## config.mk

```make
export PLATFORM = ihp-sg13g2
export DESIGN_NAME = systolic_feeder
export DESIGN_NICKNAME = d
export VERILOG_FILES = /design/src/rtl/systolic_feeder.sv
export SDC_FILE = /design/constraint.sdc
export NUM_CORES = 1
export LEC_CHECK = 0
export BUFFER_PORTS_ARGS = -buffer_cell sg13g2_buf_2
export CORE_MARGIN = 22
export CORE_UTILIZATION = 33
export DETAILED_ROUTE_END_ITERATION = 10
export HOLD_SLACK_MARGIN = 0.06
export SLEW_MARGIN = 40
export SYNTH_ARGS = -nofsm -noshare
export SYNTH_HDL_FRONTEND = slang
export SYNTH_SLANG_ARGS = --single-unit
```

## constraint.sdc

```tcl
create_clock -name clk -period 1.4 [get_ports clk]
set_input_delay 0.28 -clock clk [delete_from_list [all_inputs] [get_ports clk]]
set_output_delay 0.28 -clock clk [all_outputs]
set_load 0.05 [all_outputs]
```

## src/rtl/systolic_feeder.sv

```systemverilog
// rtl/systolic_feeder.sv - tile sequencer and per-lane skew pipelines feeding an N x N systolic array
// Build option: define SYSTOLIC_FEEDER_ZERO_GATE_EN to force zero data into bubble slots.
module systolic_feeder #(
  parameter int DATA_WIDTH = 8,
  parameter int N          = 4
) (
  input  logic                    clk,
  input  logic                    rst_n,
  input  logic                    start,
  input  logic [15:0]             k_len,
  input  logic                    in_valid,
  output logic                    in_ready,
  input  logic [N*DATA_WIDTH-1:0] in_a,
  input  logic [N*DATA_WIDTH-1:0] in_b,
  output logic [N*DATA_WIDTH-1:0] a_out,
  output logic [N*DATA_WIDTH-1:0] b_out,
  output logic [N-1:0]            en_out,
  output logic                    clr,
  output logic                    busy,
  output logic                    done
);

  localparam int            FW         = $clog2(2 * N);
  localparam logic [FW-1:0] FLUSH_LAST = FW'(2 * N - 2);

  typedef enum logic [2:0] {
    IDLE   = 3'd0,
    CLEAR  = 3'd1,
    STREAM = 3'd2,
    FLUSH  = 3'd3,
    DONE   = 3'd4
  } state_e;

  state_e                  state_q, state_d;
  logic [15:0]             k_len_q, k_len_d;
  logic [15:0]             beat_cnt_q, beat_cnt_d;
  logic [FW-1:0]           flush_cnt_q, flush_cnt_d;
  logic                    xfer;
  logic [N*DATA_WIDTH-1:0] a_load;
  logic [N*DATA_WIDTH-1:0] b_load;

  always_ff @(posedge clk or negedge rst_n) begin
    if (!rst_n) begin
      state_q     <= IDLE;
      k_len_q     <= '0;
      beat_cnt_q  <= '0;
      flush_cnt_q <= '0;
    end else begin
      state_q     <= state_d;
      k_len_q     <= k_len_d;
      beat_cnt_q  <= beat_cnt_d;
      flush_cnt_q <= flush_cnt_d;
    end
  end

  always_comb begin
    state_d     = state_q;
    k_len_d     = k_len_q;
    beat_cnt_d  = beat_cnt_q;
    flush_cnt_d = flush_cnt_q;
    in_ready    = 1'b0;
    clr         = 1'b0;
    done        = 1'b0;
    busy        = (state_q != IDLE);
    case (state_q)
      IDLE: begin
        if (start) begin
          k_len_d = k_len;
          state_d = CLEAR;
        end
      end
      CLEAR: begin
        clr         = 1'b1;
        beat_cnt_d  = '0;
        flush_cnt_d = '0;
        state_d     = (k_len_q != 16'd0) ? STREAM : FLUSH;
      end
      STREAM: begin
        in_ready = 1'b1;
        if (in_valid) begin
          beat_cnt_d = beat_cnt_q + 16'd1;
          // k_len_q is nonzero here, so k_len_q-1 cannot underflow
          if (beat_cnt_q == k_len_q - 16'd1) state_d = FLUSH;
        end
      end
      FLUSH: begin
        flush_cnt_d = flush_cnt_q + 1'b1;
        if (flush_cnt_q == FLUSH_LAST) state_d = DONE;
      end
      DONE: begin
        done    = 1'b1;
        state_d = IDLE;
      end
      default: state_d = IDLE;
    endcase
  end

  assign xfer = in_ready & in_valid;

`ifdef SYSTOLIC_FEEDER_ZERO_GATE_EN
  assign a_load = xfer ? in_a : '0;
  assign b_load = xfer ? in_b : '0;
`else
  assign a_load = in_a;
  assign b_load = in_b;
`endif

  // Lane i has i+1 stages so lane i lags lane 0 by exactly i cycles
  for (genvar i = 0; i < N; i++) begin : g_lane
    logic [DATA_WIDTH-1:0] a_q [0:i];
    logic [DATA_WIDTH-1:0] b_q [0:i];
    logic [i:0]            en_q;

    always_ff @(posedge clk or negedge rst_n) begin
      if (!rst_n) begin
        en_q <= '0;
        for (int s = 0; s <= i; s++) begin
          a_q[s] <= '0;
          b_q[s] <= '0;
        end
      end else begin
        en_q[0] <= xfer;
        a_q[0]  <= a_load[i*DATA_WIDTH +: DATA_WIDTH];
        b_q[0]  <= b_load[i*DATA_WIDTH +: DATA_WIDTH];
        for (int s = 1; s <= i; s++) begin
          en_q[s] <= en_q[s-1];
          a_q[s]  <= a_q[s-1];
          b_q[s]  <= b_q[s-1];
        end
      end
    end

    assign en_out[i]                          = en_q[i];
    assign a_out[i*DATA_WIDTH +: DATA_WIDTH] = a_q[i];
    assign b_out[i*DATA_WIDTH +: DATA_WIDTH] = b_q[i];
  end

endmodule

```

# After elaboration in Yosys (flattened, before gate mapping)
# Index checks and enable logic that the tools add are counted.
[word_totals]
regBits = 208
latch_bits = 0
mem_bits_rw = 0
mem_bits_ro = 0
in_bits = 84
output_inout_bits = 72
word_cells = 62
n_memories = 0
[op_classes]
n_addsub = 3
mul = 0
div = 0
n_lt_le_gt_ge = 0
n_eq_ne = 10
shifts = 0
muxes = 12
bitwise_logic = 1
reduce_logical = 8
[op_table]
columns = ["operator", "count"]
rows = [
  ["$pmux W16 S2", 1],
  ["$add A16 B1 Y16 const B", 1],
  ["$eq A16 B16 Y1", 1],
  ["$mux W16", 1],
  ["$reduce_bool A16 Y1", 1],
  ["$sub A16 B1 Y16 const B", 1],
  ["$mux W3", 4],
  ["$pmux W3 S4", 1],
  ["$ne A2 B2 Y1 const B", 4],
  ["$eq A3 B2 Y1 const B", 2],
  ["$eq A3 B3 Y1 const B", 2],
  ["$pmux W3 S2", 1],
  ["$mux W1", 4],
  ["$reduce_and A2 Y1", 2],
  ["$reduce_and A4 Y1", 1],
  ["$reduce_bool A2 Y1", 2],
  ["$add A3 B1 Y3 const B", 1],
  ["$eq A3 B1 Y1 const B", 1],
  ["$logic_not A3 Y1", 1],
  ["$reduce_bool A3 Y1", 1],
  ["$and A1 B1 Y1", 1],
]

# Depth between registers and ports, before layout
# Gate-level depths: netlist of the first run.
[logic_depth]
ltp_word = 5
depth_mapped = 7
mapped_depth_nobuf = 7

# Worst setup path after synthesis of the first run
# Ideal clock, no wire load.
[synth_path]
path_type = "register to register"
from = "register state_q[0]"
to = "register beat_cnt_q[11]"
setup_ps = 128
t_arrival_ps = 1103
t_required_ps = 1272
slack_ps = 169
path_stages_with_launch = 7
n_path_buf = 0
period_less_slack_ps = 1231
path_cell_list = "dfrbpq_1 > nor2_1 > and2_1 > nand2_2 > or4_1 > nand2b_1 > o21ai_1"
[synth_via]
elab_chain_len = 3
word_cells_on_any_way = 6
classes_between = "3 x eq/ne; 1 x mux; 2 x reduce/logical"
[synth_lines]
columns = ["element", "line", "rtl"]
rows = [
  ["start: declaration", "34", "state_e state_q, state_d;"],
  ["start signal: assignment", "49", "state_q <= state_d;"],
  ["$eq A3 B2 Y1 or $eq A3 B1 Y1 (tied branches)", "65", "case (state_q)"],
  ["$ne A2 B2 Y1 (no line) or $reduce_bool A2 Y1 (tied branches)", "-", ""],
  ["$reduce_and A2 Y1 (no line)", "-", ""],
  ["end signal: assignment", "51", "beat_cnt_q <= beat_cnt_d;"],
  ["end: declaration", "36", "logic [15:0] beat_cnt_q, beat_cnt_d;"],
]
# Parallel ways exist; a longest one is shown, timed or not.
# A chain may end at the register's enable or synchronous reset.

# Worst setup path after layout of the first run
[layout_path]
from = "register state_q[1]"
to = "output in_ready"
[layout_via]
elab_chain_len = 2
[layout_lines]
columns = ["element", "line", "rtl"]
rows = [
  ["$eq A3 B2 Y1", "65", ""],
  ["$mux W1", "65", ""],
  ["end: declaration", "12", "output logic in_ready,"],
]
# Every way passes these cells.

==> results of run 1 <==
cells in the final DEF (no fill, tap or decap):
master | Yosys | layout
a21o_1 | 5 | 5
a21oi_1 | 6 | 6
a22oi_1 | 4 | 4
and2_1 | 2 | 2
and3_1 | 2 | 2
buf_1 | 52 | 42
buf_16 | 0 | 29
buf_2 | 1 | 160
buf_4 | 0 | 4
buf_8 | 0 | 8
dfrbpq_1 | 202 | 201
dfrbpq_2 | 0 | 1
dlygate4sd3_1 | 0 | 62
inv_1 | 12 | 11
inv_2 | 0 | 1
mux2_1 | 22 | 22
mux2_2 | 1 | 1
mux4_1 | 1 | 1
nand2_1 | 12 | 12
nand2_2 | 2 | 2
nand2b_1 | 7 | 7
nand3_1 | 11 | 11
nand3b_1 | 7 | 7
nand4_1 | 5 | 5
nor2_1 | 18 | 17
nor2_2 | 0 | 1
nor2b_1 | 2 | 1
nor2b_2 | 0 | 1
nor3_1 | 11 | 9
nor3_2 | 0 | 2
nor4_1 | 4 | 4
nor4_2 | 4 | 4
o21ai_1 | 10 | 10
or2_1 | 1 | 1
or3_1 | 2 | 2
or3_2 | 1 | 1
or4_1 | 5 | 5
or4_2 | 1 | 1
xnor2_1 | 18 | 18
xor2_1 | 9 | 9
per-stage QoR:
step,utilization,instance area (um2),setup WS (ns),instances
final,0.4386,16390,0.08826,692
after global routing,0.4386,16390,0.004042,692
after floorplan,-,12430,0.1692,440
after global placement,0.3720,13910,0.09030,595
after detailed placement,0.3720,13910,0.07457,595
after CTS,0.4300,16080,0.02826,674
synth_stat cells:
| library cell | count |
|---|---|
| inv_1 | 12 |
| mux2_1 | 22 |
| or4_2 | 1 |
| o21ai_1 | 10 |
| nor3_1 | 11 |
| nand2_2 | 2 |
| xor2_1 | 9 |
| or3_1 | 2 |
| mux2_2 | 1 |
| nor2b_1 | 2 |
| buf_2 | 1 |
| nand2_1 | 12 |
| buf_1 | 52 |
| or2_1 | 1 |
| nor2_1 | 18 |
| a21oi_1 | 6 |
| nand4_1 | 5 |
| nor4_2 | 4 |
| a21o_1 | 5 |
| and3_1 | 2 |
| nand3b_1 | 7 |
| or4_1 | 5 |
| and2_1 | 2 |
| nand3_1 | 11 |
| nand2b_1 | 7 |
| nor4_1 | 4 |
| or3_2 | 1 |
| xnor2_1 | 18 |
| mux4_1 | 1 |
| dfrbpq_1 | 202 |
| a22oi_1 | 4 |
metal layers:
metal	wire [um]	track usage	vias up
Metal5	0	0	-
Metal4	121	0	0
Metal3	9136	0.07766	24
Metal2	12130	0.1237	1708
Metal1	-	-	2112
power by group through the flow:
stage / Sequential (mW) / Combinational, mW / Clock [mW]
after floorplan: 8.75 / 1.12 / 0
after global placement: 8.73 / 1.67 / 0
after detailed placement: 8.76 / 1.71 / 0
after CTS: 8.70 / 1.81 / 4.94
after global routing: 8.76 / 1.99 / 5.17
final: 8.70 / 1.84 / 4.86
critical path: stages, from the launching register on:
cell and delay (ns):
dfrbpq_1 0.24, buf_1 0.19, and2_1 0.15, buf_2 0.16
worst paths after layout:
kind                                             startpoint  slack [ns]                     endpoint  depth (start not counted)
worst max-delay path                 state_q[1]$_DFFE_PN0P_        0.09                     in_ready                          3
max in group asynchronous                             rst_n        0.59  g_lane[3].a_q[26]$_DFF_PN0_                          3
worst min register to register  g_lane[2].b_q[17]$_DFF_PN0_        0.18   g_lane[2].b_q[9]$_DFF_PN0_                          0
min in group asynchronous                             rst_n        0.38   g_lane[2].b_q[8]$_DFF_PN0_                          2
worst max register to register    beat_cnt_q[3]$_DFFE_PN0P_        0.09   beat_cnt_q[15]$_DFFE_PN0P_                          6
worst min-delay path                               in_a[21]        0.08  g_lane[2].a_q[21]$_DFF_PN0_                          1
logic make-up after synthesis:
| logic type | Yosys count |
|---|---|
| compound gates | 25 |
| flops | 202 |
| mux | 24 |
| simple gates | 97 |
| buf+inv | 65 |
| xor+xnor | 27 |
timing repair:
item,4_1_cts,5_1_grt
hold buffers,44,18
gates cloned,0,0
endpoints found under the setup margin,1,4
gates resized for setup,3,5
pin swaps,0,1
setup buffers,1,0
hold endpoints to repair,44,18
sequential cells by signal (all words and copies together) (netlist names):
name	count
beat_cnt_q	16
g_lane.en_q	4
k_len_q	16
g_lane.b_q	56
flush_cnt_q	3
a_out	24
g_lane.a_q	56
b_out	24
state_q	3
layout make-up:
class,instances,area share
clock buffer,34,0.08743
inverter,12,0.004095
multi-input combinational,173,0.1280
timing repair buffer,271,0.1767
sequential,202,0.6037
==> reports/metrics.csv, run 1 <==
stage,metric,value,unit
run_status,status,finished clean,
clock_network,cts-root-buf,buf_8,
route,drtIter0Drc,151,
power,finalPower,15.40,mW
route,drc,0,
synth,syn_nets,524,
sta,rsz0062_at_grt,no,
die,tapCellCount,0,
die,core,0.03738,mm2
worst_setup_path,cp_max_fo,8,
route,wl_per_cell,30.90,um
synth,synth.area.mux_share,0.03680,
clock_network,htreeDepth,2,
final_layout,nets,775,
placed_design,portBuffers,155,
power,ir_drop,9.574,mV
synth,synth_cells,440,
power,pwr-share-clk,0.316,
sta,finalCritPeriodShare,0.9370,
final_layout,drive_gt1_frac,0.3121,
clock_network,cts_tree,done,
synth,synth_top_area_cell,dfrbpq_1,
worst_setup_path,cp_data_arrival_time,1.03,ns
global_route,grt_usage,0.04910,
synth,yosys.area_share.simple,0.07856,
die,fp.dieArea,0.05666,mm2
sta,finalHoldViolations,0,
synth,synth_xor_area_frac,0.03154,
synth,synth_area_per_cell,28.24,um2
power,combinationalPowerShare,0.119,
sta,min_period,1.312,ns
synth,yosys-top-cells-area,"dfrbpq_1 (80%), mux2_1 (3.2%), buf_1 (3.0%)",
clock_network,path_clk_slew,0.03,ns
sta,slew_viol_final,0,
worst_setup_path,end_kind,output port,
global_route,grt_pass1_wl,32.34,mm
die,num_rows,51,
synth,synth_top_area_frac,0.7964,
power,swShare,0.1870,
power,power_density,939.4,mW/mm2
die,die_h,238.0,um
power,power_frac_seq,0.565,
global_route,grt_max_degree,9,
sta,worst_pin_slew,0.2554,ns
worst_setup_path,start_kind,flip-flop,
clock_network,cts_inserted_buffers,31,
synth,synth_comb_area_leader,simple AND/OR/NAND/NOR gates,
clock_network,clock_latency,0.30,ns
sta,setup_viol_count_final,0,
route,drt-total-wl,21.38,mm
sta,hold_ws,0.08398,ns
hold_path,hold_class,primary input to flip-flop,
synth,synth-compound-area-share,0.02029,
synth,yosysWarnings,1,
synth,synth_seq_cells,202,
worst_setup_path,worstPathRequired,1.12,ns
power,p_switching,2.880,mW
sta,fin_skew,0.01248,ns
worst_setup_path,timing_worst_setup_path_type,flip-flop to output port,
run,max-cap-violations,0,
final_layout,nFillCells,2067,
placed_design,place_congestion,0.5724,
synth,netlist_area,0.01243,mm2
route,num_vias,3844,
route,ant_nets,0,
sta,drv_fanout,0,
power,p_int,12.52,mW
global_route,first_global_vias,4314,
final_layout,regArea,0.009898,mm2
power,p_leak,1459,nW
clock_network,cts_sinks,202,
route,via_per_inst,5.555,
final_layout,area_growth,31.95,%
die,die_width,238.0,um
route,first_pass_iters,4,
sta,finalSetupTns,0,ns
global_route,grt_overflow,0,
sta,fmax,762.3,MHz
synth,synth_seq_area_share,0.7964,
die,ioPinCount,156,
clock_network,clk_path_buf_depth,3,
global_route,antenna_found_initial,0,
sta,max_slew_margin,0.8981,
synth,yosysUniqueCellTypes,31,
die,initial_core_util,0.3324,
final_layout,multi_input_comb_area,0.002099,mm2
final_layout,diodes,0,
placed_design,dp_hpwl,15.83,mm
(Power assumes the default switching activity.)
==> inputs of run 2 (changes only) <==
CORE_UTILIZATION = 23   (was 33)
==> reports/metrics.csv, run 2 (synthesis results as in run 1) <==
stage,metric,value,unit,change
global_route,grt_pass1_wl,33.11,mm,+2.4%
worst_setup_path,end_kind,flip-flop,,
hold_path,hold_start,in_b[30],,
clock_network,cts_tree,done,,
die,fp.dieArea,0.07641,mm2,+35%
clock_network,path_clk_slew,0.03,ns,about the same
worst_setup_path,worstPathRequired,1.57,ns,+0.45 ns
clock_network,clk_path_buf_depth,3,,unchanged
worst_setup_path,worst-r2r-setup-slack,0.07,ns,-0.02 ns
global_route,grt_usage,0.03825,,-0.01085
sta,finalSetupTns,0,ns,unchanged
final_layout,nFillCells,3345,,+62%
final_layout,layout_commonest_cell,dfrbpq_1,,
power,power_frac_seq,0.565,,about the same
clock_network,cts-root-buf,buf_8,,
worst_setup_path,rr_startpoint,k_len_q[3]$_DFFE_PN0P_,,
power,combinationalPowerShare,0.120,,about the same
die,die_width,276.4,um,+16%
hold_path,hold_class,primary input to flip-flop,,
sta,setup_viol_count_final,0,,unchanged
final_layout,reg.largest.list,"g_lane.a_q x56, g_lane.b_q x56",,
worst_setup_path,ff2ff_path_depth,7,,+1
final_layout,nets,776,,+0.13%
global_route,antenna_found_initial,0,,unchanged
die,num_rows,61,,+20%
final_layout,diodes,0,,unchanged
placed_design,place_congestion,0.5759,,+0.61%
power,pwr-share-clk,0.315,,about the same
sta,hold_ws,0.08550,ns,+0.001513 ns
route,drt-total-wl,22.49,mm,+5.2%
final_layout,multi_input_comb_area,0.002099,mm2,unchanged
sta,fmax,751.0,MHz,-1.5%
final_layout,final_cell_area,0.01640,mm2,about the same
route,wl_metal3,10.29,mm,+13%
global_route,grt_max_degree,9,,unchanged
final_layout,area_growth,32.00,%,about the same
power,p_int,12.53,mW,about the same
worst_setup_path,crit_chain,or4_1 > buf_1 > nor2_1 > xnor2_1 > nor4_1 > nand4_1 > o21ai_1,,
route,via_per_inst,5.580,,+0.45%
sta,finalHoldViolations,0,,unchanged
die,ioPinCount,156,,unchanged
clock_network,cts_sinks,202,,unchanged
power,swShare,0.1868,,about the same
final_layout,regArea,0.009898,mm2,unchanged
power,p_switching,2.879,mW,about the same
route,wl_per_cell,32.46,um,+5.0%
die,core,0.05357,mm2,+43%
worst_setup_path,start_kind,flip-flop,,
power,ir_drop,9.498,mV,-0.80%
power,power_density,939.6,mW/mm2,about the same
global_route,first_global_vias,4305,,-0.21%
sta,worst_pin_slew,0.2389,ns,-0.01651 ns
sta,drv_fanout,0,,unchanged
route,ant_nets,0,,unchanged
power,p_leak,2465,nW,+69%
worst_setup_path,cp-endpoint,state_q[0]$_DFFE_PN0P_,,
die,tapCellCount,0,,unchanged
route,first_pass_iters,4,,unchanged
sta,slew_viol_final,0,,unchanged
sta,fin_skew,0.01202,ns,-0.0004608 ns
run,max-cap-violations,0,,unchanged
worst_setup_path,slowest_delay,0.27,ns,+0.03 ns
die,initial_core_util,0.2319,,-0.1004
worst_setup_path,crit_start,k_len_q[3]$_DFFE_PN0P_,,
run_status,status,finished clean,,
clock_network,cts_inserted_buffers,31,,unchanged
clock_network,htreeDepth,2,,unchanged
sta,min_period,1.332,ns,+0.01977 ns
worst_setup_path,timing_worst_setup_path_type,flip-flop to flip-flop,,
sta,rsz0062_at_grt,no,,
die,die_h,276.4,um,+16%
worst_setup_path,r2r_end,state_q[0]$_DFFE_PN0P_,,
power,finalPower,15.41,mW,about the same
placed_design,portBuffers,155,,unchanged
worst_setup_path,cp_max_fo,5,,-3
route,drtIter0Drc,122,,-19%
placed_design,place_area,0.01389,mm2,about the same
route,wl_metal2,12.14,mm,+0.13%
placed_design,place_ws,0.001303,ns,-0.07327 ns
placed_design,dp_hpwl,16.53,mm,+4.4%
final_layout,fin_util,0.3062,,-0.1324
route,metal4WireLength,65,um,-46%
route,num_vias,3867,,+0.60%
final_layout,final_cells,693,,+0.14%
route,drc,0,,unchanged
global_route,grt_overflow,0,,unchanged
sta,finalCritPeriodShare,0.9511,,+0.01412
worst_setup_path,crit_slowest_cell,or4_1,,
clock_network,clock_latency,0.30,ns,about the same
placed_design,dpl.cell_count,593,,-0.34%
final_layout,drive_gt1_frac,0.3218,,+0.009651
sta,setup_ws,0.06849,ns,-0.01977 ns
worst_setup_path,cp_data_arrival_time,1.50,ns,+0.47 ns
sta,max_slew_margin,0.9047,,+0.006586
final_layout,mostFrequentLayoutCells,"dfrbpq_1 (201), buf_2 (168), dlygate4sd3_1 (62), buf_1 (36), buf_16 (29)",,
## run 2: timing repair
action,4_1_cts,5_1_grt
endpoints found under the setup margin,2,6
gates resized for setup,3,4
endpoints found under the hold margin,56,6
pin swaps,0,5
hold buffers,56,6
setup buffers,1,3
## run 2: area by class of cell
class | instances | share of cell area
timing repair buffer | 272 | 0.1770
inverter | 12 | 0.004093
sequential | 202 | 0.6035
clock buffer | 34 | 0.08740
multi-input combinational | 173 | 0.1280
## run 2: critical path: cells and delay by family (launching register included)
family,cells,cell delay (ns)
AOI/OAI and AO/OA,1,0.12
xor gates and xnor gates,1,0.09
buffers and inverters,1,0.09
DFF,1,0.22
and+or+nand+nor,4,0.69
## run 2: worst min path at each step
stage | to | slack (ns) | cells after the start
finish | g_lane[3].b_q[30]$_DFF_PN0_ | 0.09 | 1
global route | g_lane[3].b_q[30]$_DFF_PN0_ | 0.06 | 1
CTS | g_lane[0].a_q[5]$_DFF_PN0_ | 0.06 | 1
detailed placement | a_out[16]$_DFF_PN0_ | 0.18 | 0
global placement | b_out[24]$_DFF_PN0_ | 0.18 | 0
floorplan | a_out[10]$_DFF_PN0_ | 0.18 | 0
## run 2: power by group through the flow
stage | sequential [mW] | clock, mW | combinational (mW)
2_1_floorplan | 8.75 | 0 | 1.12
3_3_place_gp | 8.74 | 0 | 1.70
3_5_place_dp | 8.76 | 0 | 1.72
4_1_cts | 8.71 | 4.94 | 1.84
5_1_grt | 8.78 | 5.14 | 2.00
6_report | 8.71 | 4.85 | 1.85
## run 2: routing by layer
layer,track usage,part of all wire,up-vias
Metal2,0.09173,0.54,1734
Metal3,0.06394,0.46,26
Metal5,0,0,-
Metal4,0,0.0029,0
Metal1,-,-,2107
==> inputs of run 3 (changes only) <==
--- a/config.mk
+++ b/config.mk
@@ -8,3 +8,2 @@
 export BUFFER_PORTS_ARGS = -buffer_cell sg13g2_buf_2
-export CORE_MARGIN = 22
 export CORE_UTILIZATION = 23
==> constraint.sdc (replaced) <==
create_clock -name clk -period 1.4 [get_ports clk]
set_input_delay 0.14 -clock clk [delete_from_list [all_inputs] [get_ports clk]]
set_output_delay 0.14 -clock clk [all_outputs]
set_load 0.05 [all_outputs]
==> reports/metrics.csv, run 3 (synthesis results as in run 1) <==
stage,metric,value,unit,change
run_status,status,finished clean,,
placed_design,place_congestion,0.5635,,-2.2%
final_layout,nets,796,,+2.6%
sta,slew_viol_final,0,,unchanged
clock_network,clk_path_buf_depth,3,,unchanged
global_route,grt_pass1_wl,33.57,mm,+1.4%
placed_design,place_ws,0.05963,ns,+0.05833 ns
worst_setup_path,end_kind,flip-flop,,
global_route,first_global_vias,4445,,+3.3%
clock_network,cts_tree,done,,
die,fp.dieArea,0.07152,mm2,-6.4%
die,core,0.05346,mm2,-0.21%
worst_setup_path,timing_worst_setup_path_type,flip-flop to flip-flop,,
final_layout,mostFrequentLayoutCells,"dfrbpq_1 (202), buf_2 (164), dlygate4sd3_1 (80), buf_1 (43), buf_16 (29)",,
die,ioPinCount,156,,unchanged
final_layout,reg.largest.list,"g_lane.a_q x56, g_lane.b_q x56",,
final_layout,nFillCells,3323,,-0.66%
worst_setup_path,cp_data_arrival_time,1.45,ns,-0.05 ns
power,power_density,925.1,mW/mm2,-1.5%
clock_network,cts_sinks,202,,unchanged
run,max-cap-violations,0,,unchanged
route,num_vias,3910,,+1.1%
die,num_rows,61,,unchanged
worst_setup_path,worstPathRequired,1.57,ns,about the same
clock_network,cts-root-buf,buf_8,,
route,drt-total-wl,22.17,mm,-1.4%
final_layout,layout_commonest_cell,dfrbpq_1,,
sta,fmax,779.2,MHz,+3.8%
sta,drv_fanout,0,,unchanged
final_layout,area_growth,34.30,%,
power,ir_drop,5.824,mV,-39%
clock_network,cts_inserted_buffers,31,,unchanged
final_layout,regArea,0.009896,mm2,about the same
placed_design,dp_hpwl,16.49,mm,-0.22%
clock_network,path_clk_slew,0.03,ns,about the same
worst_setup_path,crit_start,k_len_q[0]$_DFFE_PN0P_,,
placed_design,portBuffers,155,,unchanged
power,p_leak,2447,nW,-0.75%
hold_path,hold_class,primary input to flip-flop,,
route,first_pass_iters,4,,unchanged
die,die_width,267.4,um,-3.3%
final_layout,diodes,0,,unchanged
route,via_per_inst,5.484,,-1.7%
die,tapCellCount,0,,unchanged
sta,finalSetupTns,0,ns,unchanged
die,initial_core_util,0.2324,,+0.0004802
worst_setup_path,start_kind,flip-flop,,
sta,min_period,1.283,ns,-0.04814 ns
final_layout,multi_input_comb_area,0.002094,mm2,-0.26%
sta,finalHoldViolations,0,,unchanged
route,wl_per_cell,31.09,um,-4.2%
global_route,grt_max_degree,9,,unchanged
route,drtIter0Drc,139,,+14%
global_route,antenna_found_initial,0,,unchanged
sta,setup_ws,0.1166,ns,+0.04814 ns
route,drc,0,,unchanged
sta,fin_skew,0.006162,ns,-0.005860 ns
global_route,grt_overflow,0,,unchanged
sta,setup_viol_count_final,0,,unchanged
die,die_h,267.4,um,-3.3%
sta,finalCritPeriodShare,0.9167,,-0.03439
clock_network,htreeDepth,2,,unchanged
sta,rsz0062_at_grt,no,,
hold_path,hold_start,in_valid,,
final_layout,drive_gt1_frac,0.3029,,-0.01884
power,finalPower,15.44,mW,+0.18%
sta,hold_ws,0.09249,ns,+0.006997 ns
clock_network,clock_latency,0.29,ns,about the same
sta,max_slew_margin,0.8911,,-0.01359
sta,worst_pin_slew,0.2730,ns,+0.03409 ns
route,ant_nets,0,,unchanged
worst_setup_path,rr_startpoint,k_len_q[0]$_DFFE_PN0P_,,
worst_setup_path,cp_max_fo,5,,unchanged
global_route,grt_usage,0.04096,,+0.002719
==> run 3: cell types whose count changed in the layout (fill, tap and decap cells not counted), sizes merged <==
cell,change
dlygate4sd3,+18
buf,+2
==> run 3: final timing paths <==
check | to | slack [ns] | cells after the start
setup reg to reg | state_q[0]$_DFFE_PN0P_ | 0.12 | 6
hold / removal | beat_cnt_q[0]$_DFFE_PN0P_ | 0.09 | 3
hold reg to reg | g_lane[3].a_q[15]$_DFF_PN0_ | 0.19 | 0
max in group asynchronous | g_lane[2].a_q[8]$_DFF_PN0_ | 0.66 | 5
setup / recovery | state_q[0]$_DFFE_PN0P_ | 0.12 | 6
min in group asynchronous | g_lane[3].a_q[31]$_DFF_PN0_ | 0.25 | 2
==> run 3: timing repair <==
action                                  CTS  global route
endpoints found under the hold margin    79             1
gates resized for setup                   1             3
pin swaps                                 0             2
setup buffers                             0             1
endpoints found under the setup margin    1             2
hold buffers                             79             1
==> run 3: worst max-delay path, stage by stage, from the launching register on <==
cell      delay (ns)
dfrbpq_1        0.21
nor4_2          0.24
nand3_1         0.19
mux2_1          0.16
a22oi_1         0.10
nand4_1         0.14
o21ai_1         0.11
==> run 3: metal layers <==
layer   up-vias  routed length (um)  part of all wire  track usage
Metal5        -                   0                 0            0
Metal4        0                  39            0.0018            0
Metal3       14               10300              0.46      0.06879
Metal2     1740               11840              0.53      0.09785
Metal1     2156                   -                 -            -
==> run 3: cell type report <==
cell class                      instances  share of cell area
Clock buffer                           34             0.08590
Inverter                               12            0.004023
Multi-Input combinational cell        173              0.1255
Sequential cell                       202              0.5930
Timing Repair Buffer                  292              0.1916
==> run 3: report_power, final <==
group / internal, mW / total, mW / switching [mW]
registers: 8.39 / 8.68 / 0.291
logic: 0.930 / 1.92 / 0.986
clock network: 3.25 / 4.84 / 1.59
total: 12.6 / 15.4 / 2.87
==> run 3: through the flow <==
stage                 util  instances  cell area (um2)
global placement    0.2603        597            13910
finish              0.3122        713            16690
CTS                 0.3114        711            16650
detailed placement  0.2604        598            13920
global route        0.3122        713            16690
floorplan                -        440            12430
